$ cat src/rtl/spi_seq_pkg.sv
// Shared state encoding and frame geometry for the SPI frame sequencer.
package spi_seq_pkg;
    typedef enum logic [2:0] {IDLE, SETUP, SHIFT, GAP, HOLD, DONE} seq_state_t;

    localparam int FRAME_W   = 40;
    localparam int BYTE_W    = 8;
    localparam int NUM_BYTES = 5;
endpackage

$ cat src/rtl/spi_sclk_gen.sv
// SPI mode-0 clock generator: sclk idles low, toggles every CLK_DIV cycles while enabled,
// and flags the clk edge on which sclk rises or falls.
module spi_sclk_gen #(
    parameter int unsigned CLK_DIV = 4
) (
    input  logic clk,
    input  logic rst,
    input  logic en,
    output logic sclk,
    output logic rise,
    output logic fall
);
    localparam int unsigned CW = $clog2(CLK_DIV);

    logic [CW-1:0] cnt;
    logic          half_end;

    assign half_end = en && (cnt == CW'(CLK_DIV - 1));
    assign rise     = half_end && !sclk;
    assign fall     = half_end && sclk;

    // Dropping en restarts the next bit with a full low phase.
    always_ff @(posedge clk) begin
        if (rst || !en) begin
            cnt  <= '0;
            sclk <= 1'b0;
        end else if (half_end) begin
            cnt  <= '0;
            sclk <= ~sclk;
        end else begin
            cnt <= cnt + 1'b1;
        end
    end
endmodule

$ cat src/rtl/spi_frame_sequencer.sv
// SPI master that reads one 40-bit frame per request (start pulse or poll timer)
// and publishes it on frame_o with a one-cycle frame_valid strobe.
module spi_frame_sequencer
    import spi_seq_pkg::*;
#(
    parameter int unsigned CLK_DIV     = 4,
    parameter int unsigned SS_SETUP    = 15,
    parameter int unsigned BYTE_GAP    = 10,
    parameter int unsigned SS_HOLD     = 15,
    parameter int unsigned POLL_PERIOD = 10000
) (
    input  logic               clk,
    input  logic               rst,
    input  logic               en,
    input  logic               start,
    input  logic [BYTE_W-1:0]  cmd_byte,
    input  logic               miso,
    output logic               ss_n,
    output logic               sclk,
    output logic               mosi,
    output logic               busy,
    output logic               frame_valid,
    output logic [FRAME_W-1:0] frame_o
);
    localparam int unsigned LAST_BIT = BYTE_W * NUM_BYTES - 1;

    seq_state_t         state;
    logic [5:0]         bit_cnt;
    logic [31:0]        wait_cnt;
    logic [31:0]        poll_cnt;
    logic               pending;
    logic               poll_wrap;
    logic [FRAME_W-1:0] tx_sr;
    logic [FRAME_W-1:0] rx_sr;
    logic               sclk_rise;
    logic               sclk_fall;

    spi_sclk_gen #(.CLK_DIV(CLK_DIV)) u_sclk_gen (
        .clk  (clk),
        .rst  (rst),
        .en   (state == SHIFT),
        .sclk (sclk),
        .rise (sclk_rise),
        .fall (sclk_fall)
    );

    assign mosi      = tx_sr[FRAME_W-1];
    assign poll_wrap = en && (poll_cnt == POLL_PERIOD - 1);

    always_ff @(posedge clk) begin
        if (rst || !en || poll_wrap) begin
            poll_cnt <= '0;
        end else begin
            poll_cnt <= poll_cnt + 32'd1;
        end
    end

    always_ff @(posedge clk) begin
        if (state == SHIFT && sclk_rise) begin
            rx_sr <= {rx_sr[FRAME_W-2:0], miso};
        end
    end

    always_ff @(posedge clk) begin
        if (rst) begin
            state       <= IDLE;
            ss_n        <= 1'b1;
            busy        <= 1'b0;
            frame_valid <= 1'b0;
            frame_o     <= '0;
            pending     <= 1'b0;
            tx_sr       <= '0;
            bit_cnt     <= '0;
            wait_cnt    <= '0;
        end else begin
            frame_valid <= 1'b0;
            // Any request is parked here; IDLE below overrides it when it starts a frame.
            if (start || poll_wrap) begin
                pending <= 1'b1;
            end
            case (state)
                IDLE: begin
                    if (start || pending) begin
                        pending  <= 1'b0;
                        tx_sr    <= {cmd_byte, {(FRAME_W - BYTE_W){1'b0}}};
                        ss_n     <= 1'b0;
                        busy     <= 1'b1;
                        bit_cnt  <= '0;
                        wait_cnt <= '0;
                        state    <= SETUP;
                    end
                end
                SETUP: begin
                    if (wait_cnt == SS_SETUP - 1) begin
                        wait_cnt <= '0;
                        state    <= SHIFT;
                    end else begin
                        wait_cnt <= wait_cnt + 32'd1;
                    end
                end
                SHIFT: begin
                    if (sclk_fall) begin
                        tx_sr <= tx_sr << 1;
                        if (bit_cnt == 6'(LAST_BIT)) begin
                            state <= HOLD;
                        end else begin
                            bit_cnt <= bit_cnt + 6'd1;
                            if (bit_cnt[2:0] == 3'(BYTE_W - 1)) begin
                                state <= GAP;
                            end
                        end
                    end
                end
                GAP: begin
                    if (wait_cnt == BYTE_GAP - 1) begin
                        wait_cnt <= '0;
                        state    <= SHIFT;
                    end else begin
                        wait_cnt <= wait_cnt + 32'd1;
                    end
                end
                HOLD: begin
                    if (wait_cnt == SS_HOLD - 1) begin
                        wait_cnt    <= '0;
                        ss_n        <= 1'b1;
                        frame_o     <= rx_sr;
                        frame_valid <= 1'b1;
                        state       <= DONE;
                    end else begin
                        wait_cnt <= wait_cnt + 32'd1;
                    end
                end
                DONE: begin
                    busy  <= 1'b0;
                    state <= IDLE;
                end
                default: state <= IDLE;
            endcase
        end
    end
endmodule

$ cat config.mk
export PLATFORM = asap7
export DESIGN_NAME = spi_frame_sequencer
export DESIGN_NICKNAME = d
export VERILOG_FILES = /design/src/rtl/spi_seq_pkg.sv /design/src/rtl/spi_sclk_gen.sv /design/src/rtl/spi_frame_sequencer.sv
export SDC_FILE = /design/constraint.sdc
export NUM_CORES = 1
export LEC_CHECK = 0
export BUFFER_PORTS_ARGS = -buffer_cell BUFx2_ASAP7_75t_R
export CORE_UTILIZATION = 65
export CORNER = BC
export DETAILED_ROUTE_END_ITERATION = 6
export GPL_TIMING_DRIVEN = 0
export HOLD_SLACK_MARGIN = 8.0
export PLACE_DENSITY = 0.91
export SKIP_LAST_GASP = 1
export SLEW_MARGIN = 40
export SYNTH_ARGS = -nofsm -noshare
export SYNTH_HDL_FRONTEND = slang
export SYNTH_SLANG_ARGS = --single-unit
export TNS_END_PERCENT = 20
$ cat constraint.sdc
# times in ps, capacitances in fF
create_clock -name clk -period 540 [get_ports clk]
set_input_delay 27 -clock clk [delete_from_list [all_inputs] [get_ports clk]]
set_output_delay 27 -clock clk [all_outputs]
set_load 2 [all_outputs]
[After elaboration in Yosys (flattened, before gate mapping)]
Index checks and enable logic that the tools add are counted.
Cells by class
  reductions and logical operators: 28
  multiplexer cells: 28
  add/subtract/negate cells: 4
  bitwise gates (word level): 2
  eq/ne operators: 18
Operators by type and width (number)
  two-way mux 32 bit: 3
  case mux 32 bit (3 select lines): 1
  two-way mux 40 bit: 2
  case mux 40 bit (2 select lines): 1
  adder 32 x 1 -> 32 bit, second input constant: 2
  equality test 32 x 4 -> 1 bit, second input constant: 2
  equality test 32 x 14 -> 1 bit, second input constant: 1
  two-way mux 3 bit: 7
  two-way mux 6 bit: 3
  case mux 3 bit (5 select lines): 1
  inequality test 2 bit, second input constant: 6
  case mux 6 bit (2 select lines): 1
  equality test 3 bit, second input constant: 3
  two-way mux 1 bit: 7
  adder 6 x 1 -> 6 bit, second input constant: 1
  equality test 3 x 2 -> 1 bit, second input constant: 2
  equality test 6 bit, second input constant: 1
  AND reduction 2 bit: 3
  AND reduction 3 bit: 2
  AND reduction 6 bit: 1
  nonzero test 2 bit: 3
  OR reduction 2 bit: 3
  logical AND 1 bit: 5
  logical OR 1 bit: 5
  10 further kinds: 14
Word-level totals
  word-level logic and storage cells: 93
  bits in registers: 200
  output and inout bits: 45

[Longest topological paths before layout]
Gate-level depths: netlist (run 1).
  word-level depth: 6
  gate-level depth with buffers: 9
  gate-level depth less buffers: 6

[Cells and area by module]
From an unflattened synthesis (run 1), not the netlist that was laid out.
Unflattened totals
  cells, all modules: 731
  area total of the unflattened synthesis: 104.509 sq um
By module, submodules not included
  spi_frame_sequencer: area each 102.585 sq um, sequential area each 48.114 sq um, instances 1, cells an instance 717
  spi_sclk_gen: area each 1.925 sq um, sequential area each 0.875 sq um, instances 1, cells an instance 14

[Worst setup path after synthesis (run 1)]
Ideal clock, no wire load.
  path type: flip-flop to flip-flop
  from: register poll_cnt[0]
  to: register poll_cnt[31]
  setup slack: 278.1 ps
  setup time: 14.9 ps
  period minus slack after synthesis: 261.9 ps
  data required time: 525.1 ps
  arrival time: 246.9 ps
  stages on the path, launching flop included: 10
  path buffers: 3
  cells stage by stage: DFFHQNx1 -> OR4x1 -> BUFx3 -> OR3x1 -> BUFx3 -> OR4x1 -> BUFx6f -> OR4x1 -> XOR2x2 -> AND2x4
On the way
  word-level cells in the longest chain between the ends: 3
  elaborated cells on any way between the ends: 4
RTL lines
  start, declared: line spi_frame_sequencer.sv:30  | logic [31:0] poll_cnt;
  start signal, assigned: line spi_frame_sequencer.sv:54  | poll_cnt <= poll_cnt + 32'd1;
  parallel branches: the longest is 3 deep, another holds adder 32 x 1 -> 32 bit
Parallel ways; which one is timed is not known.
A chain may end at the register's enable or synchronous reset.

[Final worst setup path (run 1)]
Same ends and word-level chain as after synthesis.

==> results of run 1 <==
## cells in the final DEF (no fill, tap or decap), drive strengths merged, types with 4 or more instances in the layout
cell,n
AND2,65
AND3,40
AND4,19
AND5,7
AO21,10
AOI21,46
AOI211,9
BUF,146
DFFHQN,168
INV,81
NAND2,39
NOR2,10
OA21,10
OA211,15
OAI21,24
OAI22,40
OR2,25
OR3,46
OR4,26
OR5,14
XNOR2,4
XOR2,17
## layout make-up
class                           count  area (sq um)  share of cell area
Multi-Input combinational cell    473          50.5               0.418
Sequential cell                   168          49.0               0.405
Timing Repair Buffer               83          6.05              0.0500
Clock buffer                       21          4.51              0.0372
Inverter                           73          3.19              0.0264
Buffer                             42          3.16              0.0262
Tap cell                           92          2.68              0.0222
Clock inverter                     11          1.82              0.0151
## power groups by stage
stage / Combinational (mW) / Clock, mW / Sequential [mW]
final: 0.180 / 0.455 / 0.506
after global routing: 0.187 / 0.471 / 0.507
after CTS: 0.178 / 0.456 / 0.506
after detailed placement: 0.172 / 0 / 0.522
after global placement: 0.169 / 0 / 0.521
after floorplan: 0.150 / 0 / 0.521
## worst max-delay path: cells and delay by family (launching register included)
kind | cells | cell delay (ps)
simple gates | 5 | 128
flops | 1 | 49
buf+inv | 3 | 57
xor+xnor | 1 | 27
## metal layers
| layer | global-route usage | share of wire | routed length, um | vias up |
|---|---|---|---|---|
| M4 | 0.0327 | 0.10 | 192 | 70 |
| M5 | 0.0332 | 0.028 | 52 | 0 |
| M6 | 0 | 0 | 0 | 0 |
| M2 | 0.237 | 0.36 | 664 | 3803 |
| M7 | 0 | 0 | 0 | - |
| M3 | 0.226 | 0.51 | 938 | 431 |
| M1 | - | - | - | 2843 |
## stage by stage
| step | total power [mW] | util | cells | cell area [sq um] |
|---|---|---|---|---|
| floorplan | 0.671 | - | 756 | 106 |
| global placement | 0.690 | 0.715 | 905 | 113 |
| detailed placement | 0.694 | 0.715 | 905 | 113 |
| CTS | 1.14 | 0.767 | 963 | 121 |
| global route | 1.16 | 0.767 | 963 | 121 |
| finish | 1.14 | 0.767 | 963 | 121 |
## flip-flops by register name, summed over array words and instances, names as in the netlist
register / cells
frame_o: 40
rx_sr: 40
poll_cnt: 32
wait_cnt: 32
tx_sr: 8
bit_cnt: 6
state: 3
u_sclk_gen.cnt: 2
busy: 1
frame_valid: 1
pending: 1
ss_n: 1
u_sclk_gen.sclk: 1
## logic make-up (layout without fill, tap and decap cells)
group / Yosys count / after routing / synth area share
AND/OR/NAND/NOR: 292 / 292 / 0.254
flip-flops: 168 / 168 / 0.463
AO/OA/AOI/OAI: 160 / 160 / 0.191
buffers and inverters: 115 / 230 / 0.0600
XOR/XNOR: 21 / 21 / 0.0318
## what timing repair did
item                                   CTS  global route
setup endpoints to repair                0             0
resized for setup                        0             0
endpoints found under the hold margin   19             0
hold buffers                            26             0
## final timing paths
check	cells after the start	to	slack, ps	from
setup / recovery	9	poll_cnt[31]	267	poll_cnt[0]
hold / removal	4	u_sclk_gen.sclk	11	rst
setup reg to reg	9	poll_cnt[31]	267	poll_cnt[0]
hold reg to reg	1	frame_o[1]	35	rx_sr[1]
==> out/qor.yml, run 1 <==
status:
  status: "completed"
clocking:
  clockRootBuffer: "BUFx4"
  clock_latency_ps: 64
  cts_buffers: 17
  cts_setup_buffers: 0
  h-tree-depth: 4
  clkTransAtPathRegs_ps: 13
  cts_tree: "done"
  clockBufferDepth: 2
  cts.sinks: 168
drt:
  firstDrtPassIters: 4
  first_iter_violations: 162
  num_vias: 7147
  wl_per_cell_um: 1.92
  ant_nets: 0
  post_drt_via_cell_ratio: 7.42
  routed_wl_um: 1850
  drc: 0
logic_synthesis:
  synth_top_area_cell: "DFFHQNx1"
  yosys_warnings: 1
  synth.most_common_cell: "DFFHQNx1"
  ys_types: 30
  ys.flop_type: "DFFHQNx1"
  synthCells: 756
  synth_commonest_cells: "DFFHQNx1 (168), INVx1 (73), AND2x2 (64), AOI21x1 (46), OR3x1 (46)"
  ys_seq_area_frac: 0.463
  ys_async_sr_fraction: 0
  synth-seq-cells: 168
  syn_nets: 769
  yosys.area.top_type_share: 0.463
  synth.avg_cell_area_sq_um: 0.140
  ys_top_cells_by_area: "DFFHQNx1 (46%), OAI22x1 (5.5%), AND2x2 (5.3%), AOI21x1 (5.1%), OR3x1 (3.8%)"
  synth_area_sq_um: 106
sta:
  fin_crit_sh: 0.505
  hold_ws_ps: 10.6
  fin_ws_ps: 267
  timing.fmax_mhz: 3660
  tightest_slew_ps: 54.3
  setup_viol: 0
  maxSlewHeadroom: 0.830
  rsz0062_at_grt: "false"
  setup_tns_ps: 0
  min_period_ps: 273
  final_max_slew_viol_count: 0
  hold_violations: 0
  skew_ps: 4.44
floorplanning:
  dieWidth_um: 14.8
  rows: 46
  die_h_um: 14.8
  initial_core_util: 0.672
  ioPinCount: 58
  coreArea_sq_um: 158
  die_area_sq_um: 218
grt:
  grt_pass1_vias: 6836
  grt_pass1_wl_um: 3110
  grt_remaining_overflow: 0
  globalRouteTotalUtil: 0.109
  grt_max_degree: 17
hold_path:
  hold_class: "in -> reg"
place:
  place.port_buffers: 57
  gp_congestion: 0.575
  hpwl_um: 1320
  pre_cts_slack_ps: 266
power:
  intPower_uw: 828
  switchingPower_uw: 313
  p_comb_frac: 0.158
  leakage_nw: 77.2
  p_per_area_nw_per_um2: 9430
  peakVddDrop_mv: 2.83
  switching_share: 0.274
  clkPwrFrac: 0.399
  pwr-share-seq: 0.444
worst_setup_path:
  cp_max_fo: 10
  path_cells: "OR4x1, BUFx3, OR3x1, BUFx3, OR4x1, BUFx6f, OR4x1, XOR2x2, AND2x4"
  slowest_stage: "DFFHQNx1"
  cp-start-kind: "flop"
  crit_type: "reg -> reg"
  slowest_delay_ps: 49
  end_kind: "flop"
  cpMostUsedCell: "OR4x1"
  worstPathArrival_ps: 328
  cp_data_required_time_ps: 595
finish:
  syn_to_final_growth_pct: 14.2
  layout-drive-gt1-share: 0.338
  n_antenna_cell: 0
  nFillCells: 681
  num-nets-final: 871
job:
  drv_cap: 0
No activity file was read; power rests on OpenSTA's default activity.
==> run 2: changes to the inputs <==
--- a/config.mk
+++ b/config.mk
@@ -5,13 +5,14 @@
 export SDC_FILE = /design/constraint.sdc
 export NUM_CORES = 1
 export LEC_CHECK = 0
+export ABC_AREA = 1
 export BUFFER_PORTS_ARGS = -buffer_cell BUFx2_ASAP7_75t_R
-export CORE_UTILIZATION = 65
+export CORE_UTILIZATION = 56
 export CORNER = BC
 export DETAILED_ROUTE_END_ITERATION = 6
 export GPL_TIMING_DRIVEN = 0
 export HOLD_SLACK_MARGIN = 8.0
-export PLACE_DENSITY = 0.91
+export PLACE_DENSITY = 0.83
 export SKIP_LAST_GASP = 1
 export SLEW_MARGIN = 40
 export SYNTH_ARGS = -nofsm -noshare
==> constraint.sdc (replaced) <==
# times in ps, capacitances in fF
create_clock -name clk -period 230 [get_ports clk]
set_input_delay 11.5 -clock clk [delete_from_list [all_inputs] [get_ports clk]]
set_output_delay 11.5 -clock clk [all_outputs]
set_load 2 [all_outputs]
==> run 2 against run 1 <==
Effect of this change: first-iteration DRC count fell by 15%; wire length rose by 10%; power rose to 2.7 times the previous value; highest routed layer unchanged.
==> out/qor.yml, run 2 <==
drt:
  firstDrtPassIters: 4
  routed_wl_um: 2040
  drc: 0
  wl_per_cell_um: 1.59
  post_drt_via_cell_ratio: 6.38
  ant_nets: 0
  first_iter_violations: 137
  num_vias: 8214
floorplanning:
  rows: 56
  ioPinCount: 58
  initial_core_util: 0.573
  die_area_sq_um: 304
  die_h_um: 17.4
  dieWidth_um: 17.4
  coreArea_sq_um: 233
sta:
  tightest_slew_ps: 64.8
  maxSlewHeadroom: 0.798
  hold_violations: 0
  hold_ws_ps: 9.87
  rsz0062_at_grt: "true"
  skew_ps: 7.05
  fin_crit_sh: 0.983
  final_max_slew_viol_count: 0
  min_period_ps: 226
  timing.fmax_mhz: 4420
  setup_viol: 0
logic_synthesis:
  ys.flop_type: "DFFHQNx1"
  synthSimpleGateAreaFrac: 0.385
  synth_commonest_cells: "DFFHQNx1 (168), INVx1 (149), NOR2x1 (134), NAND2x1 (99), AO21x1 (63)"
  synth_comb_area_leader: "simple AND/OR/NAND/NOR gates"
  syn_nets: 1047
  synth_top_area_cell: "DFFHQNx1"
  synth-seq-cells: 168
  synth_compound_area_frac: 0.122
  ys_seq_area_frac: 0.367
  synthCells: 1034
  ys_async_sr_fraction: 0
  synthAdderAreaFrac: 0
  yosys_warnings: 1
  yosys.area.top_type_share: 0.367
  ys_top_cells_by_area: "DFFHQNx1 (37%), NOR2x1 (8.8%), NAND2x1 (6.5%), NAND3x1 (6.4%), NAND2x2 (5.0%)"
  synth.most_common_cell: "DFFHQNx1"
  synth.avg_cell_area_sq_um: 0.129
  synth_area_sq_um: 133
  synth-xor-area-share: 0.0385
  ys_types: 35
job:
  drv_cap: 0
finish:
  final_common_cell: "DFFHQNx1"
  n_antenna_cell: 0
  nFillCells: 1137
  num-nets-final: 1176
  final_core_util: 0.652
  syn_to_final_growth_pct: 13.7
  layout-drive-gt1-share: 0.311
  final_cell_mix: "DFFHQNx1 (160), INVx1 (148), NOR2x1 (134)"
  biggestRegsByFlops: "frame_o x40, rx_sr x40"
worst_setup_path:
  worstPathArrival_ps: 276
  end_kind: "flop"
  crit_type: "reg -> reg"
  cp_data_required_time_ps: 280
  reg2reg_from: "wait_cnt[8]"
  reg2reg_depth: 11
  cp_max_fo: 10
  cp-start-kind: "flop"
  r2r_end: "frame_o[34]"
  reg2reg_slack_ps: 4
power:
  leakage_nw: 99.7
  peakVddDrop_mv: 6.79
  p_per_area_nw_per_um2: 20400
grt:
  globalRouteTotalUtil: 0.0859
  grt_pass1_wl_um: 3510
  grt_max_degree: 17
  grt_remaining_overflow: 0
  grt_pass1_vias: 7978
clocking:
  clockRootBuffer: "BUFx4"
  cts_tree: "done"
  clkTransAtPathRegs_ps: 13
  clockBufferDepth: 2
  h-tree-depth: 4
  cts.sinks: 168
  cts_buffers: 17
  clock_latency_ps: 66
hold_path:
  min_from: "rst"
  holdPathStages: 6
  whs_endpoint: "wait_cnt[25]"
  hold_class: "in -> reg"
place:
  hpwl_um: 1490
  place.port_buffers: 56
  gp_congestion: 0.550
status:
  status: "completed"
-- run 2: where the power goes --
part	switching, mW	internal [mW]	total, mW
clock	0.483	0.614	1.10
combinational	0.458	0.295	0.753
sequential	0.0449	1.19	1.24
total	0.986	2.10	3.09
-- run 2: kinds of logic after synthesis --
logic type / after synthesis
flops: 168
buf+inv: 199
xor+xnor: 32
simple gates: 479
compound gates: 156
-- run 2: per-stage QoR --
| stage | cells | TNS, ps | instance area [sq um] | worst slack, ps | power [mW] |
|---|---|---|---|---|---|
| detailed placement | 1202 | 0 | 141 | 4.07 | 1.96 |
| global placement | 1202 | 0 | 141 | 3.55 | 1.96 |
| global route | 1288 | -31.2 | 152 | -5.19 | 3.16 |
| floorplan | 1034 | 0 | 133 | 20.5 | 1.89 |
| CTS | 1278 | 0 | 151 | 2.97 | 3.08 |
| finish | 1288 | 0 | 152 | 3.96 | 3.09 |
-- run 2: worst max path at each step --
stage	end	cells past startpoint	start	slack, ps
CTS	frame_o[34]	10	wait_cnt[10]	3
finish	frame_o[34]	11	wait_cnt[8]	4
global placement	wait_cnt[15]	8	wait_cnt[0]	4
detailed placement	wait_cnt[15]	8	wait_cnt[0]	4
floorplan	wait_cnt[15]	8	wait_cnt[1]	21
global route	frame_o[35]	10	wait_cnt[12]	-5
-- run 2: what timing repair did --
action | in CTS | in global routing
gates resized for setup | 0 | 10
setup buffers | 0 | 9
endpoints found under the hold margin | 57 | 1
hold buffers | 44 | 1
setup endpoints to repair | 0 | 70
-- run 2: area by class of cell --
class / count / area (sq um) / area share
buffer: 41 / 4.49 / 0.0296
clock buffer: 22 / 4.71 / 0.0311
clock inverter: 10 / 1.94 / 0.0128
inverter: 158 / 7.10 / 0.0468
multi-input combinational: 667 / 72.8 / 0.480
sequential: 168 / 49.1 / 0.324
tap: 112 / 3.27 / 0.0215
timing repair buffer: 110 / 8.21 / 0.0541
-- run 2: worst max-delay path: stages (launching register included) --
cell and delay [ps]:
DFFHQNx1 38, BUFx6f 18, NAND2x2 9, NOR2x1 11, NAND2x1 17, INVx2 10
NAND2x2 16, NOR2x2 18, NAND2x2 28, BUFx12f 23, NAND2x2 8, AOI21x1 9
-- run 2: layer usage --
| metal | part of all wire | wire, um | track usage | vias up |
|---|---|---|---|---|
| M6 | 0 | 0 | 0 | 0 |
| M7 | 0 | 0 | 0 | - |
| M1 | - | - | - | 3501 |
| M5 | 0.020 | 40 | 0.0211 | 0 |
| M3 | 0.50 | 1020 | 0.175 | 282 |
| M2 | 0.41 | 847 | 0.200 | 4385 |
| M4 | 0.064 | 131 | 0.0211 | 46 |
==> run 3: changes to the inputs <==
--- a/config.mk
+++ b/config.mk
@@ -9,6 +9,7 @@
 export BUFFER_PORTS_ARGS = -buffer_cell BUFx2_ASAP7_75t_R
 export CORE_UTILIZATION = 56
 export CORNER = BC
+export CTS_BUF_LIST = BUFx16f_ASAP7_75t_R
 export DETAILED_ROUTE_END_ITERATION = 6
 export GPL_TIMING_DRIVEN = 0
 export HOLD_SLACK_MARGIN = 8.0
==> run 3 against run 2 <==
Effect of this change: die area did not move; wire length rose by 0.44%; register-to-register slack improved by 3 ps; non-clock buffer count fell by 22; via count fell by 0.44%; setup slack improved by 2.6 ps; utilization fell by 0.063 points; combinational power fell by 6.8%; sequential share of layout area barely moved; critical path depth fell by 2; sequential power barely moved; global-route usage barely moved; largest power group is now clock.
==> out/qor.yml, run 3 (same netlist as run 2, synthesis figures left out) <==
finish:
  biggestRegsByFlops: "frame_o x40, rx_sr x40"
  layout-drive-gt1-share: 0.297
  syn_to_final_growth_pct: 13.6
  final_cell_mix: "DFFHQNx1 (161), INVx1 (148), NOR2x1 (134)"
  regArea_sq_um: 49.1
  nFillCells: 1131
  fin_area_sq_um: 152
  multiInputGateArea_sq_um: 72.8
  final_common_cell: "DFFHQNx1"
  num-nets-final: 1154
  n_antenna_cell: 0
sta:
  fin_crit_sh: 0.972
  final_max_slew_viol_count: 0
  hold_violations: 0
  min_period_ps: 223
  timing.fmax_mhz: 4470
  skew_ps: 6.10
  hold_ws_ps: 10.1
  maxSlewHeadroom: 0.798
  tightest_slew_ps: 64.8
  setup_viol: 0
  rsz0062_at_grt: "true"
drt:
  post_drt_via_cell_ratio: 6.46
  firstDrtPassIters: 4
  first_iter_violations: 135
  num_vias: 8178
  wl_per_cell_um: 1.62
  drc: 0
  ant_nets: 0
  routed_wl_um: 2050
grt:
  grt_pass1_wl_um: 3510
  grt_max_degree: 17
  globalRouteTotalUtil: 0.0860
  grt_pass1_vias: 7897
  grt_remaining_overflow: 0
clocking:
  clockRootBuffer: "BUFx16f"
  clockBufferDepth: 2
  cts_tree: "done"
  h-tree-depth: 4
  clkTransAtPathRegs_ps: 11
  cts_buffers: 17
  clock_latency_ps: 49
  cts.sinks: 168
worst_setup_path:
  reg2reg_slack_ps: 7
  cp_max_fo: 10
  cp_data_required_time_ps: 270
  reg2reg_from: "state[0]"
  reg2reg_depth: 9
  end_kind: "flop"
  cp-start-kind: "flop"
  crit_type: "reg -> reg"
  worstPathArrival_ps: 263
  r2r_end: "wait_cnt[12]"
status:
  status: "completed"
job:
  drv_cap: 0
floorplanning:
  coreArea_sq_um: 233
  rows: 56
  die_h_um: 17.4
  initial_core_util: 0.573
  die_area_sq_um: 304
  dieWidth_um: 17.4
  ioPinCount: 58
power:
  leakage_nw: 100
  p_per_area_nw_per_um2: 21600
  finalPower_mw: 3.27
  peakVddDrop_mv: 12.2
hold_path:
  whs_endpoint: "tx_sr[36]"
  hold_class: "in -> reg"
  min_from: "cmd_byte[4]"
  holdPathStages: 4
place:
  hpwl_um: 1490
  gp_congestion: 0.550
  placedInstanceArea_sq_um: 141
  place.port_buffers: 56
-- run 3: routing by layer --
layer,share of wire,GRT usage,wire length [um],vias to the layer above
M1,-,-,-,3457
M6,0,0,0,0
M3,0.51,0.177,1040,290
M2,0.41,0.202,847,4385
M7,0,0,0,-
M5,0.020,0.0193,40,0
M4,0.061,0.0203,125,46
-- run 3: area by class of cell --
class	instances	area share
Clock inverter	13	0.0140
Sequential cell	168	0.324
Inverter	158	0.0469
Buffer	41	0.0294
Clock buffer	19	0.0402
Tap cell	112	0.0216
Multi-Input combinational cell	667	0.481
Timing Repair Buffer	88	0.0432
-- run 3: stage by stage --
stage,setup TNS (ps),utilization,cells,setup WS (ps)
2_1_floorplan,0,-,1034,20.5
3_3_place_gp,0,0.605,1202,3.55
3_5_place_dp,0,0.605,1202,4.07
4_1_cts,0,0.647,1257,3.35
5_1_grt,-1.95,0.651,1266,-1.04
6_report,0,0.651,1266,6.53
-- run 3: worst max path at each step --
stage | slack, ps | endpoint | from | cells past startpoint
global route | -1 | wait_cnt[12] | state[0] | 9
detailed placement | 4 | wait_cnt[15] | wait_cnt[0] | 8
floorplan | 21 | wait_cnt[15] | wait_cnt[1] | 8
CTS | 3 | frame_o[34] | wait_cnt[10] | 10
global placement | 4 | wait_cnt[15] | wait_cnt[0] | 8
finish | 7 | wait_cnt[12] | state[0] | 9
-- run 3: worst max-delay path, stage by stage (launching register included) --
cell and delay (ps):
DFFHQNx2 52, INVx2 16, NAND2x2 14, NAND2x2 12, OAI21x1 15, BUFx6f 21, AOI21x1 13, AOI21x1 17
BUFx2 28, AND2x2 20
-- run 3: what timing repair did --
action                                  4_1_cts  5_1_grt
gates resized for setup                       0        8
hold endpoints to repair                     36        0
hold buffers                                 23        0
endpoints found under the setup margin        0       69
setup buffers                                 0        9
-- run 3: power breakdown --
group	leakage, nW	switching [mW]	internal (mW)	total, mW
combinational	66.8	0.446	0.257	0.702
sequential	26.3	0.0459	1.20	1.24
clock	7.20	0.535	0.793	1.33
